$ cat config.mk
export PLATFORM = asap7
export DESIGN_NAME = dmem_arbiter
export DESIGN_NICKNAME = d
export VERILOG_FILES = /design/src/rtl/dmem_arb_pkg.sv /design/src/rtl/dmem_arb_rdpipe.sv /design/src/rtl/dmem_arbiter.sv
export SDC_FILE = /design/constraint.sdc
export NUM_CORES = 1
export LEC_CHECK = 0
export BUFFER_PORTS_ARGS = -buffer_cell BUFx2_ASAP7_75t_R
export CELL_PAD_IN_SITES_DETAIL_PLACEMENT = 1
export CELL_PAD_IN_SITES_GLOBAL_PLACEMENT = 2
export CORE_MARGIN = 1
export CORE_UTILIZATION = 11
export CORNER = BC
export CTS_CLUSTER_SIZE = 12
export DETAILED_ROUTE_END_ITERATION = 6
export PLACE_DENSITY = 0.89
export SLEW_MARGIN = 25
export SYNTH_ARGS = -nofsm -noshare
export SYNTH_HDL_FRONTEND = slang
export SYNTH_SLANG_ARGS = --single-unit
$ cat constraint.sdc
# times in ps, capacitances in fF
create_clock -name clk_i -period 147 [get_ports clk_i]
set_input_delay 29.4 -clock clk_i [delete_from_list [all_inputs] [get_ports clk_i]]
set_output_delay 29.4 -clock clk_i [all_outputs]
set_load 3 [all_outputs]
$ cat src/rtl/dmem_arb_pkg.sv
// Shared types and constants for the data-memory arbiter.
// The read-return pipeline carries one rd_tag_t per stage, naming which
// requester owns the read data that the memory returns at the pipeline tail.
package dmem_arb_pkg;

    // Requester identifier: port 0 is the CPU load/store path, port 1 the loader/DMA.
    typedef logic port_id_t;

    localparam port_id_t PORT_CPU = 1'b0;
    localparam port_id_t PORT_DMA = 1'b1;

    // One in-flight read: valid marks a real read, port names its owner.
    typedef struct packed {
        logic     valid;
        port_id_t port;
    } rd_tag_t;

    // Deepest memory read latency the return pipeline supports.
    localparam int unsigned MAX_READ_LAT = 4;

    // Empty pipeline stage.
    localparam rd_tag_t RD_TAG_IDLE = '{valid: 1'b0, port: PORT_CPU};

    // Round-robin choice for a contested cycle: the port that did not win last.
    function automatic port_id_t rr_winner(input port_id_t last_gnt);
        return (last_gnt == PORT_CPU) ? PORT_DMA : PORT_CPU;
    endfunction

endpackage

$ cat src/rtl/dmem_arb_rdpipe.sv
// Read-return tracker for the data-memory arbiter.
// A DEPTH-stage shift register of rd_tag_t; a tag entering in cycle t reaches
// the tail in cycle t + DEPTH, lined up with the memory's read data.
// Synchronous clear drops every tracked read.
module dmem_arb_rdpipe
    import dmem_arb_pkg::*;
#(
    parameter int unsigned DEPTH = 1
) (
    input  logic    clk_i,
    input  logic    clr_i,
    input  rd_tag_t tag_i,
    output rd_tag_t tag_o
);

    rd_tag_t stage_q [DEPTH];

    // Advance every tag one stage per cycle; clear empties all stages.
    always_ff @(posedge clk_i) begin
        if (clr_i) begin
            for (int unsigned i = 0; i < DEPTH; i++) begin
                stage_q[i] <= RD_TAG_IDLE;
            end
        end else begin
            stage_q[0] <= tag_i;
            for (int unsigned i = 1; i < DEPTH; i++) begin
                stage_q[i] <= stage_q[i-1];
            end
        end
    end

    assign tag_o = stage_q[DEPTH-1];

endmodule

$ cat src/rtl/dmem_arbiter.sv
// Two-port arbiter in front of the single-port data memory.
// Port 0 is the CPU load/store path, port 1 the loader/DMA master.
// Grants are combinational same-cycle accepts, at most one per cycle; read
// data returns to its owner READ_LAT cycles after the grant.
// Optional build macro DMEM_ARB_CPU_PRIORITY_EN: when defined, port 0 always
// wins a contested cycle; otherwise contested cycles alternate round-robin.
module dmem_arbiter
    import dmem_arb_pkg::*;
#(
    parameter int unsigned ADDR_WIDTH = 32,
    parameter int unsigned DATA_WIDTH = 32,
    parameter int unsigned READ_LAT   = 1
) (
    input  logic                  clk_i,
    input  logic                  rst_i,

    input  logic                  req0_i,
    input  logic                  we0_i,
    input  logic [ADDR_WIDTH-1:0] addr0_i,
    input  logic [DATA_WIDTH-1:0] wdata0_i,
    output logic                  gnt0_o,
    output logic                  rvalid0_o,
    output logic [DATA_WIDTH-1:0] rdata0_o,

    input  logic                  req1_i,
    input  logic                  we1_i,
    input  logic [ADDR_WIDTH-1:0] addr1_i,
    input  logic [DATA_WIDTH-1:0] wdata1_i,
    output logic                  gnt1_o,
    output logic                  rvalid1_o,
    output logic [DATA_WIDTH-1:0] rdata1_o,

    output logic [ADDR_WIDTH-1:0] mem_addr_o,
    output logic [DATA_WIDTH-1:0] mem_wdata_o,
    output logic                  mem_we_o,
    output logic                  mem_re_o,
    input  logic [DATA_WIDTH-1:0] mem_rdata_i,

    output logic                  cpu_stall_o
);

    if (READ_LAT == 0 || READ_LAT > MAX_READ_LAT) begin : g_bad_read_lat
        $error("dmem_arbiter: READ_LAT must be in 1..%0d", MAX_READ_LAT);
    end

    // High for the cycle following reset.
    logic     rst_q;
    // Port granted on the most recent grant of any kind.
    port_id_t last_gnt_q;

    // Grants, strobes and returns are all suppressed while in reset and for
    // one cycle after it, so the memory sees a clean quiet cycle.
    logic     blank;

    logic     gnt_valid;
    port_id_t gnt_port;
    port_id_t contested_winner;
    logic     sel_we;

    rd_tag_t  rd_tag_in;
    rd_tag_t  rd_tag_out;

    assign blank = rst_i | rst_q;

`ifdef DMEM_ARB_CPU_PRIORITY_EN
    // Fixed priority: the CPU always wins; last_gnt_q is tracked but unused here.
    assign contested_winner = PORT_CPU;
`else
    assign contested_winner = rr_winner(last_gnt_q);
`endif

    // Track the post-reset blank cycle and the last granted port.
    always_ff @(posedge clk_i) begin
        if (rst_i) begin
            rst_q      <= 1'b1;
            last_gnt_q <= PORT_DMA;
        end else begin
            rst_q <= 1'b0;
            if (gnt_valid) begin
                last_gnt_q <= gnt_port;
            end
        end
    end

    // Pick at most one winner among the requesting ports.
    always_comb begin
        gnt_valid = 1'b0;
        gnt_port  = PORT_CPU;
        if (!blank) begin
            unique case ({req1_i, req0_i})
                2'b01: begin
                    gnt_valid = 1'b1;
                    gnt_port  = PORT_CPU;
                end
                2'b10: begin
                    gnt_valid = 1'b1;
                    gnt_port  = PORT_DMA;
                end
                2'b11: begin
                    gnt_valid = 1'b1;
                    gnt_port  = contested_winner;
                end
                default: begin
                    gnt_valid = 1'b0;
                    gnt_port  = PORT_CPU;
                end
            endcase
        end
    end

    // Route the granted port's request to the memory; port 0 drives when idle.
    always_comb begin
        if (gnt_port == PORT_DMA) begin
            mem_addr_o  = addr1_i;
            mem_wdata_o = wdata1_i;
            sel_we      = we1_i;
        end else begin
            mem_addr_o  = addr0_i;
            mem_wdata_o = wdata0_i;
            sel_we      = we0_i;
        end
        mem_we_o = gnt_valid & sel_we;
        mem_re_o = gnt_valid & ~sel_we;
    end

    // Per-port grant and stall flags.
    always_comb begin
        gnt0_o      = gnt_valid & (gnt_port == PORT_CPU);
        gnt1_o      = gnt_valid & (gnt_port == PORT_DMA);
        cpu_stall_o = ~blank & req0_i & ~gnt0_o;
    end

    // Tag every read grant with its owner as it enters the return pipeline.
    always_comb begin
        rd_tag_in       = RD_TAG_IDLE;
        rd_tag_in.valid = mem_re_o;
        rd_tag_in.port  = gnt_port;
    end

    dmem_arb_rdpipe #(
        .DEPTH (READ_LAT)
    ) u_rdpipe (
        .clk_i (clk_i),
        .clr_i (rst_i),
        .tag_i (rd_tag_in),
        .tag_o (rd_tag_out)
    );

    // Steer returning read data to its owner; zero on the other port.
    always_comb begin
        rvalid0_o = ~blank & rd_tag_out.valid & (rd_tag_out.port == PORT_CPU);
        rvalid1_o = ~blank & rd_tag_out.valid & (rd_tag_out.port == PORT_DMA);
        rdata0_o  = rvalid0_o ? mem_rdata_i : '0;
        rdata1_o  = rvalid1_o ? mem_rdata_i : '0;
    end

endmodule
# Word-level counts from Yosys, hierarchy flattened
# Memories as Yosys holds them, arrays and structs flattened.
# Index checks and enable logic that the tools add are counted.
[word_totals]
n_memories = 1
ramBits = 2
word_cells = 38
in_bits = 166
regBits = 2
[op_classes]
n_eq_ne = 3
reduce_logical = 2
n_mux = 15
n_bitwise = 15
[mem_list]
columns = ["name", "depth", "word_bits", "rd", "rd_ports_with_merged_regs", "wr", "line_no", "rtl"]
rows = [
  ["u_rdpipe.stage_q", 1, 2, 1, 0, 1, "dmem_arb_rdpipe.sv:16", "rd_tag_t stage_q [DEPTH];"],
]
[op_table]
columns = ["op", "count"]
rows = [
  ["$mux 32", 4],
  ["$and 1x1->1", 9],
  ["$mux 1", 9],
  ["$not 1->1", 5],
  ["$eq 2x2->1 const B", 2],
  ["$reduce_or 3->1", 1],
  ["$eq 2x1->1 const B", 1],
  ["$mux 2", 1],
  ["$pmux 1 s2", 1],
  ["$reduce_or 2->1", 1],
  ["$or 1x1->1", 1],
]

# Logic depth before layout (Yosys ltp)
# Gate-level depths: netlist of run 1.
[logic_depth]
ltp_word = 7
depth_mapped = 6
depth_no_buf = 5

# Modules after synthesis
# From an unflattened synthesis of run 1, not the netlist that was laid out.
[hier_totals]
cells_unflattened = 246
hier_area_um2 = 23.168
[by_module_without_submodules]
columns = ["module", "area_per_inst_um2", "instances", "cells_each", "seq_area_each_um2"]
rows = [
  ["dmem_arbiter", 22.147, 1, 239, 0.583],
  ["dmem_arb_rdpipe", 1.021, 1, 7, 0.583],
]

# Worst setup path before layout of run 1
# Ideal clock, no wire load.
[synth_timing]
path_type = "register to output"
start = "reg last_gnt_q"
end = "out mem_wdata_o[13]"
arrival_time_ps = 130.5
setup_slack_ps = -12.9
stages_incl_launch_ff = 6
path_cell_list = "DFFHQNx1 OA21x2 NAND2x2 BUFx6f BUFx4f AO21x2"
[synth_via]
elab_chain_cells = 4
[synth_lines]
columns = ["item", "line_no", "rtl"]
rows = [
  ["start: declaration", "dmem_arbiter.sv:49", "port_id_t last_gnt_q;"],
  ["start signal: assignment", "dmem_arbiter.sv:80", "last_gnt_q <= gnt_port;"],
  ["$mux 1", "dmem_arb_pkg.sv:26", "return (last_gnt == PORT_CPU) ? PORT_DMA : PORT_CPU;"],
  ["$pmux 1 s2", "dmem_arbiter.sv:90", "unique case ({req1_i, req0_i})"],
  ["$mux 1", "dmem_arbiter.sv:89", "if (!blank) begin"],
  ["$mux 32", "dmem_arbiter.sv:113", "if (gnt_port == PORT_DMA) begin"],
  ["end: declaration", "dmem_arbiter.sv:34", "output logic [DATA_WIDTH-1:0] mem_wdata_o,"],
]
# No other way between the ends.

# Worst setup path after layout of run 1
[layout_timing]
start = "reg last_gnt_q"
end = "out mem_wdata_o[7]"
# The elaborated chain is that of the path after synthesis.

==> reports/results.ini, run 1 <==
[floorplan]
placeableCoreArea_um2=206
ios=301
die_height_um=16.4
start_util=0.111
die_w_um=16.4
die-area_um2=269
num_rows=53

[timing]
period_minus_slack_ps=213
slew_viol_final=0
finalSetupViolCount=137
rsz0062_at_grt=yes
finalHoldViolCount=0
worst_slack_ps=-66.0
min_period_over_period=1.45
clock_skew_ps=0.420
max_slew.worst_pin.slew_ps=41.9
clock.fmax_mhz=4690
maxSlewHeadroom=0.869

[clock_network]
cts.sinks=4
cts_tree=built
numCtsBuffers=3
clk_pin_slew_ps=8
clock_latency_ps=33
ctsRootBufferMaster=BUFx4
cts.htree.levels=1
cts_buffer_depth=2

[placed_design]
port_buffers=300
place.gp.congestion=0.568
dpl.hpwl_mm=1.19
place_ws_ps=-37.5

[worst_setup_path]
reg2reg_from=last_gnt_q
critPathRequiredTime_ps=118
max_stage_delay_ps=40
crit_chain=OA21x2 -> BUFx4f -> AND3x1 -> AO21x2 -> BUFx2
endpoint_kind=output port
cp-startpoint=last_gnt_q
cp_data_arrival_time_ps=184
startpoint_type=flip-flop
crit_type=reg -> out
cp_slowest_cell=DFFHQNx1
cp_max_fo=19

[cells_and_area]
antenna_cells=0
fin_nets=731
drive_gt1_frac=0.805
syn_to_final_growth_pct=176

[hold_path]
min-delay-start=rst_i
worstHoldPathType=in -> reg

[detailed_routing]
firstDrtPassIters=2
wirelength_mm=1.73
dr_wl_m3_um=794
wirelength_m2_um=512
viasPerCell=5.83
wl_per_cell_um=2.59
drtIter0Drc=22
drc=0
routed-wl-m4_um=296
ant_nets=0
via_count=3902

[grt]
track_usage=0.0675
gr-total-overflow=0
grt_pass1_vias=4011
grt_pass1_wl_mm=2.26
grt_max_degree=30

[synth]
ys_seq_area_frac=0.0512
netlist_area_um2=22.8
synth_fp_nets=410
postSynthAreaPerCell_um2=0.0934
synth_cells=244
synth_seq_cells=4
ys.flop_type=DFFHQNx1
synth_warnings=1
ys_async_sr_fraction=0
synth.distinct_cells=19

[power_and_ir_drop]
finalPower_uw=560
power.leakage_nw=52.6
ir_worst_vdd_uv=2870
powerDensity_nw_per_um2=8890

[outcome]
status=complete, but fails checks
violations=negative setup slack

[flow_run]
timing.max_cap.violations=0

power by group:
part	switching [mW]	internal, mW
combinational	0.192	0.256
sequential	0.00183	0.0439
clock	0.0175	0.0483
final timing paths:
check / to / cells after the start / slack, ps
max: mem_wdata_o[7] / 5 / -66
min: rst_q / 2 / 12
max reg2reg: last_gnt_q / 6 / -1
min reg2reg: last_gnt_q / 3 / 62
registers in the layout, summed over array words and instances, names as in the netlist:
register / cells
last_gnt_q: 1
u_rdpipe.stage_q: 2
rst_q: 1
layer usage:
layer | GRT usage | part of all wire | up-vias
M1 | - | - | 1496
M2 | 0.118 | 0.30 | 1922
M3 | 0.133 | 0.46 | 351
M4 | 0.0499 | 0.17 | 133
M5 | 0.0306 | 0.075 | 0
M6 | 0 | 0 | 0
M7 | 0 | 0 | -
critical path, delay by kind of cell (launching register included):
kind	cells	cell delay, ps
buf+inv	2	41
compound gates	2	42
flops	1	40
simple gates	1	22
Yosys cell counts (2+ instances only):
cell type / number / area share
BUFx2: 18 / 0.058
INVx2: 2 / 0.0051
AOI211x1: 2 / 0.015
AND2x2: 64 / 0.25
BUFx6f: 5 / 0.032
AO21x2: 30 / 0.13
AO21x1: 36 / 0.14
DFFHQNx1: 4 / 0.051
BUFx3: 3 / 0.012
INVx1: 4 / 0.0077
AND3x1: 68 / 0.26
through the flow:
| step | std cells | hold WS, ps | utilization | TNS, ps | area [um^2] |
|---|---|---|---|---|---|
| 2_1_floorplan | 244 | 20.2 | - | -532 | 23.5 |
| 6_report | 669 | 11.6 | 0.306 | -7980 | 63.0 |
| 5_1_grt | 669 | 11.6 | 0.306 | -8591 | 63.0 |
| 4_1_cts | 668 | 10.9 | 0.278 | -7899 | 57.2 |
| 3_3_place_gp | 641 | 33.3 | 0.231 | -4432 | 47.6 |
| 3_5_place_dp | 641 | 33.5 | 0.231 | -4431 | 47.6 |
final cells by class:
| type | count | area, um^2 |
|---|---|---|
| timing repair buffer | 334 | 33.4 |
| clock buffer | 3 | 0.306 |
| fill | 1210 | 143 |
| multi-input combinational | 216 | 24.7 |
| sequential | 4 | 1.18 |
| tap | 106 | 3.09 |
| inverter | 6 | 0.335 |
cells in the final DEF, fill, tap and decap left out:
master,count
AND2x6,1
OA211x2,1
NAND2x2,1
BUFx12f,3
NOR2x1,1
BUFx2,189
INVx2,3
AND3x2,1
AOI211x1,2
AND3x4,10
AND3x1,65
AND2x4,65
BUFx6f,108
NAND2x1,1
DFFHQNx2,1
AO21x2,31
OAI21x1,1
DFFHQNx1,3
AO21x1,35
BUFx4,4
BUFx3,31
OA21x2,1
INVx3,1
INVx1,2
BUFx4f,2
kinds of logic after synthesis:
family | after synthesis | share of synthesized area
AOI/OAI and AO/OA | 71 | 0.303
buffers and inverters | 33 | 0.119
and+or+nand+nor | 136 | 0.527
DFF | 4 | 0.0512
repair_timing:
item | 4_1_cts | 5_1_grt
hold endpoints to repair | 1 | 0
pin swaps | 25 | 58
hold buffers | 1 | 0
resized for setup | 192 | 163
setup buffers | 11 | 1
endpoints found under the setup margin | 136 | 137
gates cloned | 12 | 1
Note: power is estimated with default switching activity, not from simulation.
==> run 2, diff against run 1 <==
--- a/config.mk
+++ b/config.mk
@@ -8,12 +8,14 @@
 export BUFFER_PORTS_ARGS = -buffer_cell BUFx2_ASAP7_75t_R
 export CELL_PAD_IN_SITES_DETAIL_PLACEMENT = 1
 export CELL_PAD_IN_SITES_GLOBAL_PLACEMENT = 2
+export CORE_ASPECT_RATIO = 1.1
 export CORE_MARGIN = 1
 export CORE_UTILIZATION = 11
 export CORNER = BC
 export CTS_CLUSTER_SIZE = 12
 export DETAILED_ROUTE_END_ITERATION = 6
 export PLACE_DENSITY = 0.89
+export RECOVER_POWER = 50
 export SLEW_MARGIN = 25
 export SYNTH_ARGS = -nofsm -noshare
 export SYNTH_HDL_FRONTEND = slang
==> run 2 against run 1 <==
- the flow still finishes with violations (negative setup slack)
- worst setup slack worse by 2.2 ps
- via count rose by 1.1%
- worst hold slack got worse by 0.46 ps
- flip-flop and latch count stayed put
- die area about the same
- non-clock buffer count grew 11
- clock skew is 0.19 ps higher
- count of clock-buffer cells in the layout unchanged
- highest routed layer unchanged
==> reports/results.ini, run 2 (same netlist as run 1, synthesis figures left out) <==
[worst_setup_path]
cp_slowest_cell=DFFHQNx1
path_common_cell=BUFx6f
critPathTopFamily=simple AND/OR/NAND/NOR gates
endpoint_kind=output port
crit_type=reg -> out
max_stage_delay_ps=39  ; about the same
crit_buf_inv=3  ; +1
crit_chain=AND2x6 -> BUFx12f -> BUFx6f -> AND3x4 -> AND2x4 -> BUFx6f
cp_max_fo=8  ; -11
startpoint_type=flip-flop
cp_data_arrival_time_ps=186  ; +2 ps
critPathRequiredTime_ps=118  ; about the same

[flow_run]
timing.max_cap.violations=0  ; unchanged

[timing]
setup_tns_ps=-7993  ; -12.4 ps
clock.fmax_mhz=4640  ; -1.0%
finalHoldViolCount=0  ; unchanged
period_minus_slack_ps=215  ; +2.25 ps
clock_skew_ps=0.611  ; +0.190 ps
slew_viol_final=0  ; unchanged
max_slew.worst_pin.slew_ps=42.3  ; +0.332 ps
maxSlewHeadroom=0.868  ; -0.00104
min_period_over_period=1.46  ; +0.0153
worst_slack_ps=-68.3  ; -2.25 ps
rsz0062_at_grt=yes
finalSetupViolCount=137  ; unchanged

[power_and_ir_drop]
combinationalPowerShare=0.805  ; +0.004
pwr-share-seq=0.080  ; -0.002
power.leakage_nw=50.4  ; -4.1%
swShare=0.372  ; -0.00559
p_int_uw=363  ; +4.1%
pwr-share-clk=0.115  ; -0.003
finalPower_uw=578  ; +3.2%
ir_worst_vdd_uv=3030  ; +5.4%
p_sw_uw=215  ; +1.7%
powerDensity_nw_per_um2=9310  ; +4.8%

[cells_and_area]
antenna_cells=0  ; unchanged
post-route-util=0.306  ; -0.000641
fillers=1218  ; +0.66%
drive_gt1_frac=0.810  ; +0.00549
fin_nets=742  ; +1.5%
top_register=u_rdpipe.stage_q
top_regs=u_rdpipe.stage_q (2), last_gnt_q (1), rst_q (1)
layout_commonest_cell=BUFx2
largest_reg_flops=2  ; unchanged
fin_area_um2=62.0  ; -1.5%
syn_to_final_growth_pct=172
final_cell_mix=BUFx2, BUFx6f, AND3x1

[clock_network]
clk_pin_slew_ps=8  ; about the same
cts.htree.levels=1  ; unchanged
clock_latency_ps=33  ; about the same
cts.sinks=4  ; unchanged
ctsRootBufferMaster=BUFx4
numCtsBuffers=3  ; unchanged
cts_buffer_depth=2  ; unchanged
cts_tree=built

[grt]
grt_max_degree=21  ; -30%
track_usage=0.0694  ; +0.00187
gr-total-overflow=0  ; unchanged
grt_pass1_wl_mm=2.31  ; +2.3%
grt_pass1_vias=4069  ; +1.4%

[floorplan]
ios=301  ; unchanged
placeableCoreArea_um2=203  ; -1.3%
die_w_um=15.7  ; -4.1%
start_util=0.112  ; +0.00146
die_height_um=17.1  ; +4.3%
die-area_um2=269  ; about the same
num_rows=55  ; +3.8%

[detailed_routing]
wl_per_cell_um=2.54  ; -2.0%
viasPerCell=5.77  ; -1.1%
wirelength_mm=1.74  ; +0.17%
drc=0  ; unchanged
drtIter0Drc=20  ; -9.1%
via_count=3945  ; +1.1%
firstDrtPassIters=3  ; +1
ant_nets=0  ; unchanged

[outcome]
status=complete, but fails checks
violations=negative setup slack

[hold_path]
worstHoldPathType=in -> reg

[placed_design]
dpl.hpwl_mm=1.22  ; +2.6%
place_ws_ps=-42.6  ; -5.10 ps
port_buffers=300  ; unchanged
place.gp.congestion=0.608  ; +7.2%
dpl-instance-area_um2=47.9  ; +0.61%

==> run 2: changes by cell type in the layout (fill, tap and decap cells not counted), moves of 2 or more <==
| cell | delta |
|---|---|
| AND2x4 | -25 |
| BUFx6f | -14 |
| BUFx3 | +21 |
| BUFx2 | +2 |
| AND2x2 | +25 |
==> run 2: final timing paths <==
check,start,endpoint,slack (ps),cells past startpoint
setup / recovery,rst_q,rdata0_o[30],-68,6
hold reg to reg,last_gnt_q,last_gnt_q,59,3
hold / removal,rst_i,rst_q,11,2
setup reg to reg,last_gnt_q,last_gnt_q,-7,7
==> run 2: power by group through the flow <==
stage	Combinational (mW)	Sequential (mW)	Clock, mW
after floorplan	0.179	0.0458	0
after global placement	0.360	0.0459	0
after detailed placement	0.362	0.0459	0
after CTS	0.436	0.0459	0.0671
after global routing	0.481	0.0461	0.0696
final	0.465	0.0461	0.0665
==> run 2: through the flow <==
step / hold WS (ps) / instances
global placement: 33.7 / 647
CTS: 10.8 / 678
finish: 11.1 / 684
global route: 10.8 / 684
detailed placement: 33.8 / 647
floorplan: 20.2 / 244
==> run 2: layout make-up <==
type	instances	area (um^2)	share of cell area
clock buffer	3	0.306	0.00494
inverter	6	0.321	0.00517
multi-input combinational	216	23.4	0.376
sequential	4	1.18	0.0190
tap	110	3.21	0.0517
timing repair buffer	345	33.7	0.543
==> run 2: worst reg2reg max path: cells and delay by family (launching register included) <==
kind	cells	stage delay, ps
buffers and inverters	4	57
AO/OA/AOI/OAI	2	37
flip-flops	1	37
AND/OR/NAND/NOR	1	19
==> run 2: what timing repair did <==
action | 4_1_cts | 5_1_grt
endpoints found under the setup margin | 136 | 137
gates cloned | 14 | 3
hold buffers | 1 | 0
endpoints found under the hold margin | 1 | 0
pin swaps | 37 | 50
setup buffers | 14 | 3
resized for setup | 200 | 114
==> run 2: per-layer routing <==
metal | vias to the layer above | global-route usage | wire [um]
M3 | 362 | 0.143 | 803
M4 | 131 | 0.0569 | 301
M7 | - | 0 | 0
M2 | 1935 | 0.118 | 519
M5 | 0 | 0.0217 | 112
M1 | 1517 | - | -
M6 | 0 | 0 | 0
==> run 3, diff against run 2 <==
--- a/config.mk
+++ b/config.mk
@@ -5,12 +5,12 @@
 export SDC_FILE = /design/constraint.sdc
 export NUM_CORES = 1
 export LEC_CHECK = 0
+export ABC_AREA = 1
 export BUFFER_PORTS_ARGS = -buffer_cell BUFx2_ASAP7_75t_R
 export CELL_PAD_IN_SITES_DETAIL_PLACEMENT = 1
 export CELL_PAD_IN_SITES_GLOBAL_PLACEMENT = 2
-export CORE_ASPECT_RATIO = 1.1
 export CORE_MARGIN = 1
-export CORE_UTILIZATION = 11
+export CORE_UTILIZATION = 16
 export CORNER = BC
 export CTS_CLUSTER_SIZE = 12
 export DETAILED_ROUTE_END_ITERATION = 6
==> run 3 against run 2 <==
- the run still ends with negative setup slack unresolved
- first-iteration DRC count down 40%
- synthesized cell count up 31%
- area after synthesis up 54%
- largest power group unchanged
- sequential power down 1%
- count of clock-buffer cells in the layout unchanged
==> reports/results.ini, run 3 <==
[grt]
grt_pass1_vias=4253  ; +4.5%
track_usage=0.0594  ; -0.0100
grt_pass1_wl_mm=2.18  ; -5.8%
gr-total-overflow=0  ; unchanged
grt_max_degree=27  ; +29%

[outcome]
violations=negative setup slack
status=complete, but fails checks

[synth]
ys.flop_type=DFFHQNx1
synth_common_cells=INVx1, OAI21x1, AND2x2
synth.largest_area_cell=NAND3x1
synth_most_common_cell=INVx1
synth_top_area_frac=0.260  ; -0.00119
postSynthAreaPerCell_um2=0.110  ; +18%
synth_cells=319  ; +31%
ys_seq_area_frac=0.0332  ; -0.0180
synth_seq_cells=4  ; unchanged
ys_top_cells_by_area=NAND3x1, OAI21x1, AND2x2, INVx1, NAND3x2
synth.distinct_cells=21  ; +2
netlist_area_um2=35.2  ; +54%
synth_fp_nets=485  ; +18%
synth_warnings=1  ; unchanged
ys_async_sr_fraction=0  ; unchanged

[timing]
finalHoldViolCount=0  ; unchanged
maxSlewHeadroom=0.887  ; +0.0190
finalSetupViolCount=136  ; -0.73%
clock_skew_ps=0.494  ; -0.117 ps
slew_viol_final=0  ; unchanged
period_minus_slack_ps=222  ; +7.06 ps
rsz0062_at_grt=yes
clock.fmax_mhz=4500  ; -3.2%
max_slew.worst_pin.slew_ps=36.2  ; -6.09 ps
min_period_over_period=1.51  ; +0.0480
setup_tns_ps=-9586  ; -1593 ps
holdWs_ps=14.7  ; +3.58 ps
worst_slack_ps=-75.4  ; -7.06 ps

[hold_path]
min-delay-start=rst_i
worstHoldPathType=in -> reg

[worst_setup_path]
cp_slowest_cell=DFFHQNx1
crit_chain=INVx2 -> NOR2x2 -> BUFx6f -> BUFx3 -> BUFx16f -> NAND3x2 -> OAI21x1 -> BUFx3
cp_data_arrival_time_ps=193  ; +7 ps
max_stage_delay_ps=39  ; about the same
startpoint_type=flip-flop
endpoint_kind=output port
cp-startpoint=rst_q
path_common_cell=BUFx3
critPathTopFamily=buffers and inverters
critPathRequiredTime_ps=118  ; about the same
cp_max_fo=6  ; -2
crit_buf_inv=5  ; +2
reg2reg_from=rst_q
crit_type=reg -> out

[power_and_ir_drop]
finalPower_uw=699  ; +21%
power.leakage_nw=51.4  ; +1.9%
powerDensity_nw_per_um2=9520  ; +2.2%
ir_worst_vdd_uv=2300  ; -24%

[placed_design]
port_buffers=300  ; unchanged
dpl.hpwl_mm=1.33  ; +9.0%
place_ws_ps=-40.3  ; +2.34 ps
place.gp.congestion=0.554  ; -8.9%

[cells_and_area]
final_cell_mix=BUFx2, BUFx3, INVx1
largest_reg_flops=2  ; unchanged
fillers=1323  ; +8.6%
fin_nets=829  ; +12%
layout_commonest_cell=BUFx2
syn_to_final_growth_pct=109
top_register=u_rdpipe.stage_q
drive_gt1_frac=0.741  ; -0.0688
antenna_cells=0  ; unchanged
top_regs=u_rdpipe.stage_q (2), last_gnt_q (1), rst_q (1)

[floorplan]
num_rows=54  ; -1.8%
die_w_um=16.8  ; +7.0%
ios=301  ; unchanged
die_height_um=16.8  ; -1.6%
start_util=0.163  ; +0.0508
die-area_um2=283  ; +5.4%
placeableCoreArea_um2=216  ; +6.3%

[clock_network]
cts.htree.levels=1  ; unchanged
numCtsBuffers=3  ; unchanged
cts-hold-fix-buffers=0  ; -1
cts.sinks=4  ; unchanged
cts_tree=built
clock_latency_ps=33  ; about the same
cts_buffer_depth=2  ; unchanged
clk_pin_slew_ps=7  ; about the same
ctsRootBufferMaster=BUFx4

[detailed_routing]
ant_nets=0  ; unchanged
wl_per_cell_um=2.02  ; -20%
wirelength_mm=1.56  ; -10%
via_count=4078  ; +3.4%
drtIter0Drc=12  ; -40%
viasPerCell=5.30  ; -8.1%
firstDrtPassIters=3  ; unchanged
drc=0  ; unchanged

[flow_run]
timing.max_cap.violations=0  ; unchanged

-- run 3: cell count changes after synthesis, sizes merged --
cell	change
INV	+69
BUF	+1
NAND3	+66
AND2	-1
AND3	-66
NOR2	+3
OAI21	+67
OA211	-1
AOI21	+4
AOI211	-2
AO21	-65
-- run 3: cell families (layout without fill, tap and decap cells) --
logic type | after synthesis | after routing | share of synthesized area
simple gates | 138 | 138 | 0.517
buf+inv | 103 | 445 | 0.206
compound gates | 74 | 74 | 0.244
flops | 4 | 4 | 0.0332
-- run 3: area by class of cell --
cell class | instances | area, um^2 | area share
tap | 108 | 3.15 | 0.0429
timing repair buffer | 366 | 33.8 | 0.459
timing repair inverter | 1 | 0.0875 | 0.00119
inverter | 75 | 3.38 | 0.0460
clock buffer | 3 | 0.306 | 0.00417
sequential | 4 | 1.17 | 0.0159
multi-input combinational | 212 | 31.6 | 0.431
-- run 3: layer usage --
| layer | wire length (um) | GRT usage | part of all wire | up-vias |
|---|---|---|---|---|
| M7 | 0 | 0 | 0 | - |
| M3 | 649 | 0.107 | 0.42 | 348 |
| M5 | 146 | 0.0278 | 0.094 | 0 |
| M2 | 491 | 0.115 | 0.32 | 1949 |
| M4 | 266 | 0.0438 | 0.17 | 139 |
| M1 | - | - | - | 1642 |
| M6 | 0 | 0 | 0 | 0 |
-- run 3: power breakdown --
group | switching, mW | internal (mW)
Combinational | 0.299 | 0.290
Sequential | 0.00167 | 0.0438
Clock | 0.0162 | 0.0482
Total | 0.317 | 0.382
-- run 3: per-stage QoR --
stage	util	instances	instance area, um^2
2_1_floorplan	-	319	35.5
3_3_place_gp	0.289	748	62.2
3_5_place_dp	0.289	748	62.2
4_1_cts	0.301	757	64.9
5_1_grt	0.341	769	73.5
6_report	0.341	769	73.5
-- run 3: timing repair --
| action | 4_1_cts | 5_1_grt |
|---|---|---|
| setup buffers | 4 | 6 |
| setup endpoints to repair | 136 | 136 |
| gates cloned | 2 | 6 |
| resized for setup | 64 | 98 |
| hold endpoints to repair | 0 | 0 |
| pin swaps | 0 | 28 |
-- run 3: path summary, 6_finish.rpt --
kind | end | slack (ps) | depth (start not counted)
max | mem_wdata_o[2] | -75 | 8
min | rst_q | 15 | 2
max reg2reg | u_rdpipe.stage_q[0][1] | -9 | 8
min reg2reg | last_gnt_q | 72 | 5
